===== src/rtl/ins_cache.sv =====
// Direct-mapped one-word-per-line instruction cache with byte-serial refill.
// Define ICACHE_STATS_EN to add the hit_cnt/miss_cnt statistics outputs.
module ins_cache #(
    parameter int ADDR_W = 32,
    parameter int IDX_W  = 6
) (
    input  logic              clk,
    input  logic              rst,
    input  logic              en,
    input  logic              ins_call,
    input  logic [ADDR_W-1:0] addr_in,
    output logic              cache_en,
    output logic [31:0]       cache_ins_out,
    input  logic              flush,
    output logic              mem_req,
    output logic [ADDR_W-1:0] mem_addr,
    input  logic              mem_valid,
    input  logic [7:0]        mem_din
`ifdef ICACHE_STATS_EN
    ,
    output logic [31:0]       hit_cnt,
    output logic [31:0]       miss_cnt
`endif
);

    localparam int LINES = 1 << IDX_W;
    localparam int TAG_W = ADDR_W - IDX_W - 2;

    localparam logic IDLE = 1'b0;
    localparam logic FILL = 1'b1;

    logic              state;
    logic [LINES-1:0]  valid;
    logic [TAG_W-1:0]  tag_arr [LINES];
    logic [31:0]       data_arr[LINES];

    logic [1:0]        cnt;
    logic [31:0]       buf_q;
    logic [IDX_W-1:0]  fill_idx;
    logic [TAG_W-1:0]  fill_tag;
    logic              flushed;
    logic              req_q;
    logic              out_q;

    logic [IDX_W-1:0]  idx;
    logic [TAG_W-1:0]  tag;
    logic              hit;
    logic              accept;
    logic              line_done;
    logic              unused_ok;

    assign idx       = addr_in[IDX_W+1:2];
    assign tag       = addr_in[ADDR_W-1:IDX_W+2];
    assign unused_ok = ^addr_in[1:0];

    // A flush in the same cycle forces the request down the miss path.
    assign hit       = valid[idx] && (tag_arr[idx] == tag) && !flush;
    assign accept    = (state == IDLE) && ins_call && !out_q;
    assign line_done = (state == FILL) && mem_valid && (cnt == 2'd3);

    assign mem_req  = req_q & en;
    assign cache_en = out_q & en;

    always_ff @(posedge clk or negedge rst) begin
        if (!rst) begin
            state         <= IDLE;
            valid         <= '0;
            out_q         <= 1'b0;
            cache_ins_out <= 32'd0;
            req_q         <= 1'b0;
            mem_addr      <= '0;
            cnt           <= 2'd0;
            buf_q         <= 32'd0;
            fill_idx      <= '0;
            fill_tag      <= '0;
            flushed       <= 1'b0;
        end else if (en) begin
            out_q <= 1'b0;
            if (flush) begin
                valid <= '0;
            end
            unique case (state)
                IDLE: begin
                    if (accept) begin
                        if (hit) begin
                            out_q         <= 1'b1;
                            cache_ins_out <= data_arr[idx];
                        end else begin
                            state    <= FILL;
                            req_q    <= 1'b1;
                            mem_addr <= {addr_in[ADDR_W-1:2], 2'b00};
                            cnt      <= 2'd0;
                            fill_idx <= idx;
                            fill_tag <= tag;
                            flushed  <= 1'b0;
                        end
                    end
                end
                FILL: begin
                    if (flush) begin
                        flushed <= 1'b1;
                    end
                    if (mem_valid) begin
                        mem_addr <= mem_addr + ADDR_W'(1);
                        cnt      <= cnt + 2'd1;
                        buf_q[{cnt, 3'b000} +: 8] <= mem_din;
                        if (cnt == 2'd3) begin
                            state           <= IDLE;
                            req_q           <= 1'b0;
                            out_q           <= 1'b1;
                            cache_ins_out   <= {mem_din, buf_q[23:0]};
                            // A flush seen at any point of the fill keeps the line dead.
                            valid[fill_idx] <= !(flushed || flush);
                        end
                    end
                end
            endcase
        end
    end

    always_ff @(posedge clk) begin
        if (en && line_done) begin
            tag_arr[fill_idx]  <= fill_tag;
            data_arr[fill_idx] <= {mem_din, buf_q[23:0]};
        end
    end

`ifdef ICACHE_STATS_EN
    always_ff @(posedge clk or negedge rst) begin
        if (!rst) begin
            hit_cnt  <= 32'd0;
            miss_cnt <= 32'd0;
        end else if (en) begin
            if (flush) begin
                hit_cnt  <= 32'd0;
                miss_cnt <= 32'd0;
            end else if (accept) begin
                if (hit) begin
                    hit_cnt <= hit_cnt + 32'd1;
                end else begin
                    miss_cnt <= miss_cnt + 32'd1;
                end
            end
        end
    end
`endif

endmodule


===== config.mk =====
export PLATFORM = asap7
export DESIGN_NAME = ins_cache
export DESIGN_NICKNAME = d
export VERILOG_FILES = /design/src/rtl/ins_cache.sv
export SDC_FILE = /design/constraint.sdc
export NUM_CORES = 2
export LEC_CHECK = 0
export BUFFER_PORTS_ARGS = -buffer_cell BUFx2_ASAP7_75t_R
export CORE_ASPECT_RATIO = 0.8
export CORE_UTILIZATION = 45
export CORNER = WC
export CTS_BUF_LIST = BUFx8_ASAP7_75t_R BUFx16f_ASAP7_75t_R
export DETAILED_ROUTE_END_ITERATION = 16
export HOLD_SLACK_MARGIN = 10.0
export REMOVE_ABC_BUFFERS = 1
export SLEW_MARGIN = 10
export SYNTH_ARGS = -nofsm -noshare
export SYNTH_HDL_FRONTEND = slang
export SYNTH_SLANG_ARGS = --single-unit

===== constraint.sdc =====
# times in ps, capacitances in fF
create_clock -name clk -period 3070 [get_ports clk]
set_input_delay 614 -clock clk [delete_from_list [all_inputs] [get_ports clk]]
set_output_delay 614 -clock clk [all_outputs]
set_load 3 [all_outputs]

==> results summary <==
The relative max-transition margin came out at 0.0331. The detailed router put a total of around 32,000 um of wire on M2. For this run, the number of Yosys warnings is 1. The wire length reported by the detailed router came out at between 80,000 and 90,000 um. The analysis attributes to cell leakage a power of around 34,000 nW. The later pin in the worst-skew pair is clocked with a latency of roughly 180 ps. Counting flops with an async set or reset pin after synthesis yields a share of 0.0498. The area of the mapped netlist came out at about 2600 um2. The number of design rule violations left after detail routing came out at 0. In the final layout, the share of cells above drive strength 1 is 0.241. The effective utilization at floorplan is 0.452. The measured slew at the worst slew-check pin came out at slightly above 300 ps.

The core box area is ~5800 um2. In the synthesized netlist, the number of instances is just over 20,000. On the final layout, the worst hold slack is 76.5 ps. The first-pass GRT wire length is ~120,000 um. The arrival time of data at the critical path endpoint came out at ~2200 ps. The detail-routed via count per cell came out at around 10. The internal power of the cells totals approximately 2.0 mW.

The count of placed standard cells in the final layout, fillers left out is 20,300. Summed over all instances, the cell type with the most area after synthesis is DFFHQNx1_ASAP7_75t_R. The net switching power came out at roughly 0.9 mW. The number of library cell types mapped by synthesis is 46. TritonCTS built the clock tree.

The share of synthesized area in the top cell type comes to 0.396. The die outline area came out at slightly above 6000 um2. The flow ran to the end, and the final reports show no timing, DRC or antenna violations. Once layout is complete, the utilization of the core stands at 0.456. The via count of the first global-routing pass is ~160k. The iteration-0 DRC count of the detailed router came out at slightly above 5,000. The net count of the finished layout is slightly below 20,000. The number of nets with antenna violations after detailed routing came out at 0.

The slowest stage of the critical path is the BUFx3_ASAP7_75t_R cell. The longest clock path from root to sink contains 4 buffers. The synthesized area divided by synthesized cell count came out at 0.129 um2. The total congestion overflow after global routing came out at 0.

For this run, the detailed router's first-pass iteration total came to 5. The number of failing hold endpoints at the final stage is 0. The biggest fanout along the worst timing path came out at 75. On the critical path the largest part of the delay comes from buffers and inverters.

The highest ir drop seen on vdd is roughly 640 uV. STA classifies the critical path endpoint as a flop. The count of buffers added on input and output ports is ~110.

Dividing the final minimum period by the clock period gives 0.662. The CTS buffer count is around 200. The die height came out at 70.5 um. The flop and latch count out of synthesis came out at approximately 3,800. The wire length per cell is 4.24 um. In this run the cell area measured after placement is about 2600 um2.

STA classifies the critical path startpoint as an input pin. The critical path goes through BUFx8 > BUFx5 > BUFx3 > BUFx5 > BUFx3 > OR2x2 > OA211x2 > AOI211x1 > OR4x1 > AO33x2 > AO221x1 > XNOR2x2 > AND5x1 > AND5x1 > AO22x2 > BUFx6f > AND4x1 > OR2x2. The cell sitting at the root of the clock tree is a BUFx16f_ASAP7_75t_R. Before CTS, the worst setup slack after placement is ~950 ps. In the detailed route, the total length drawn on M3 is approximately 39,000 um. The aggregate negative setup slack came out at 0 ps. The clock period minus final worst setup slack is about 2000 ps. The power consumption came out at approximately 2.9 mW. The sink count of the clock tree came out at 3,772. The sequential group share of total power came out at 0.481. Counting tap cells, the placed design contains a total of approximately 20,000 instances.

The path class of the tightest hold or removal check is flop to flop. Ranked by total cell area, the synthesized netlist is headed by DFFHQNx1_ASAP7_75t_R 40%, AOI21x1_ASAP7_75t_R 8.8%, NAND2x1_ASAP7_75t_R 8.1%. In this run the count of I/O pins placed on the die edge is 112.

The data required time of the worst path came out at 3202 ps. The highest layer touched by signal routing is M6. The clock share of power is 0.297. The share of total power dissipated in combinational logic is 0.221. The post-synthesis to final-layout area growth is 0.925%. Buffers added to address setup during post-CTS repair amount to 0.

The combined buffer and inverter count along the critical path is 6. The max-slew violation count is 0. 0 antenna diodes ended up in the layout.

The half-perimeter wire length of the detailed placement result came out at a little over 50,000 um. The clock-pin slew on the worst setup and hold paths is 25 ps. The number of H-tree levels is 4. The classification of the worst setup path is input pin to flop.

The routability congestion estimate came out at around 0.59. The number of rows in the core area came out at between 200 and 300. The peak clock frequency supported by timing is approximately 490 MHz. The overall global routing resource usage came out at 0.160.

The routed length on M4 came out at about 13,000 um. On the final layout, the worst clock skew is ~21 ps. The number of resized instances in the post-cts repair step is 0. The most used flip-flop cell after synthesis is DFFHQNx1_ASAP7_75t_R.

The setup-violating endpoint count in the final report is 0. The number of filler cells placed in the layout came out at 28,900. Across all layers, the routed design uses approximately 200k vias.

Setup repair after global routing left no endpoint under its margin. The share of the yosys chip area belonging to registers came out at 0.423. Dividing total power by cell area gives a power density of between 1000 and 1500 nW/um2. The number of hold buffers added after CTS was 0. The die is between 80 and 90 um wide. The largest stage delay on the critical path came out at 140 ps. Of the total power, the share spent switching nets is 0.312. The finished cells cover 2670 um2.

The max-cap violation count came out at 0. The worst setup margin is between 1000 and 1500 ps. The pin count of the biggest net entering global routing is 99.
layout make-up:
cell class	count	area, um2	share of cell area
clock buffer	264	78.7	0.0295
clock inverter	114	8.16	0.00306
inverter	1178	51.9	0.0195
multi-input combinational	13200	1310	0.490
sequential	3772	1120	0.419
tap	888	25.9	0.00971
tie	188	8.22	0.00308
timing repair buffer	719	71.5	0.0268
cells in the final DEF (no fill, tap or decap), types with 64 or more instances in the layout:
cell	synthesis	layout
AND2x2_ASAP7_75t_R	605	605
AND3x1_ASAP7_75t_R	2375	2374
AO21x1_ASAP7_75t_R	1452	1452
AOI211x1_ASAP7_75t_R	108	108
AOI21x1_ASAP7_75t_R	2000	2000
BUFx16f_ASAP7_75t_R	0	230
BUFx2_ASAP7_75t_R	2296	274
BUFx3_ASAP7_75t_R	7	154
BUFx5_ASAP7_75t_R	0	210
DFFASRHQNx1_ASAP7_75t_R	188	188
DFFHQNx1_ASAP7_75t_R	3584	3584
INVx1_ASAP7_75t_R	1178	1196
NAND2x1_ASAP7_75t_R	2459	2459
NOR2x1_ASAP7_75t_R	354	354
OA211x2_ASAP7_75t_R	1365	1365
OA21x2_ASAP7_75t_R	1257	1257
OAI21x1_ASAP7_75t_R	160	160
OR2x2_ASAP7_75t_R	250	250
OR3x1_ASAP7_75t_R	489	489
OR4x1_ASAP7_75t_R	64	64
TIEHIx1_ASAP7_75t_R	1	188
synthesized netlist by cell type (3+ instances only):
master and count:
DFFHQNx1_ASAP7_75t_R 3584, NAND2x1_ASAP7_75t_R 2459, AND3x1_ASAP7_75t_R 2375, BUFx2_ASAP7_75t_R 2296, AOI21x1_ASAP7_75t_R 2000, AO21x1_ASAP7_75t_R 1452
OA211x2_ASAP7_75t_R 1365, OA21x2_ASAP7_75t_R 1257, INVx1_ASAP7_75t_R 1178, AND2x2_ASAP7_75t_R 605, OR3x1_ASAP7_75t_R 489, NOR2x1_ASAP7_75t_R 354
OR2x2_ASAP7_75t_R 250, DFFASRHQNx1_ASAP7_75t_R 188, OAI21x1_ASAP7_75t_R 160, AOI211x1_ASAP7_75t_R 108, OR4x1_ASAP7_75t_R 64, AO33x2_ASAP7_75t_R 49
AO221x1_ASAP7_75t_R 37, AO22x1_ASAP7_75t_R 28, OA33x2_ASAP7_75t_R 23, OA221x2_ASAP7_75t_R 21, OAI22x1_ASAP7_75t_R 18, AND4x1_ASAP7_75t_R 16
AO32x1_ASAP7_75t_R 16, OR5x1_ASAP7_75t_R 16, XNOR2x2_ASAP7_75t_R 13, OA222x2_ASAP7_75t_R 12, OR4x2_ASAP7_75t_R 8, BUFx3_ASAP7_75t_R 7
AOI22x1_ASAP7_75t_R 6, AND5x1_ASAP7_75t_R 5, AOI221x1_ASAP7_75t_R 4, OR2x4_ASAP7_75t_R 3
power groups by stage:
stage	Sequential [mW]	Combinational (mW)	Clock, mW
final	1.39	0.640	0.858
after global routing	1.40	0.659	0.888
after CTS	1.39	0.628	0.853
after detailed placement	1.43	0.626	0
after global placement	1.43	0.625	0
after floorplan	1.52	0.373	0
final timing paths:
| kind | start | to | slack (ps) | depth (start not counted) |
|---|---|---|---|---|
| min in group asynchronous | rst | cache_ins_out[28] | 447 | 1 |
| max in group asynchronous | rst | fill_idx[1] | 2121 | 4 |
| worst max register to register | state | data_arr[37][6] | 1850 | 9 |
| worst max-delay path | addr_in[2] | cache_ins_out[5] | 1039 | 18 |
| worst min-delay path | tag_arr[53][20] | tag_arr[53][20] | 76 | 1 |
| worst min register to register | tag_arr[53][20] | tag_arr[53][20] | 76 | 1 |
layer usage:
layer  GRT usage  up-vias
M4        0.0616      945
M1             -    67200
M5        0.0166        4
M6             0        0
M3         0.309    15900
M2         0.396   114000
M7             0        -
flip-flops by register name (all words and copies together) (netlist names):
name and count:
mem_addr 32, flushed 1, valid 64, data_arr 2048, req_q 1, fill_tag 24, tag_arr 1536, cache_ins_out 32
state 1, cnt 2, out_q 1, buf_q 24, fill_idx 6
cell families (layout without fill, tap and decap cells):
group | Yosys count | after routing | share of synthesized area
flops | 3772 | 3772 | 0.423
simple gates | 6648 | 6648 | 0.221
compound gates | 6564 | 6564 | 0.272
xor+xnor | 14 | 14 | 0.000850
buf+inv | 3484 | 2275 | 0.0832
other cells | 1 | 188 | 0.0000166
Power figures use the tool's default switching activity.
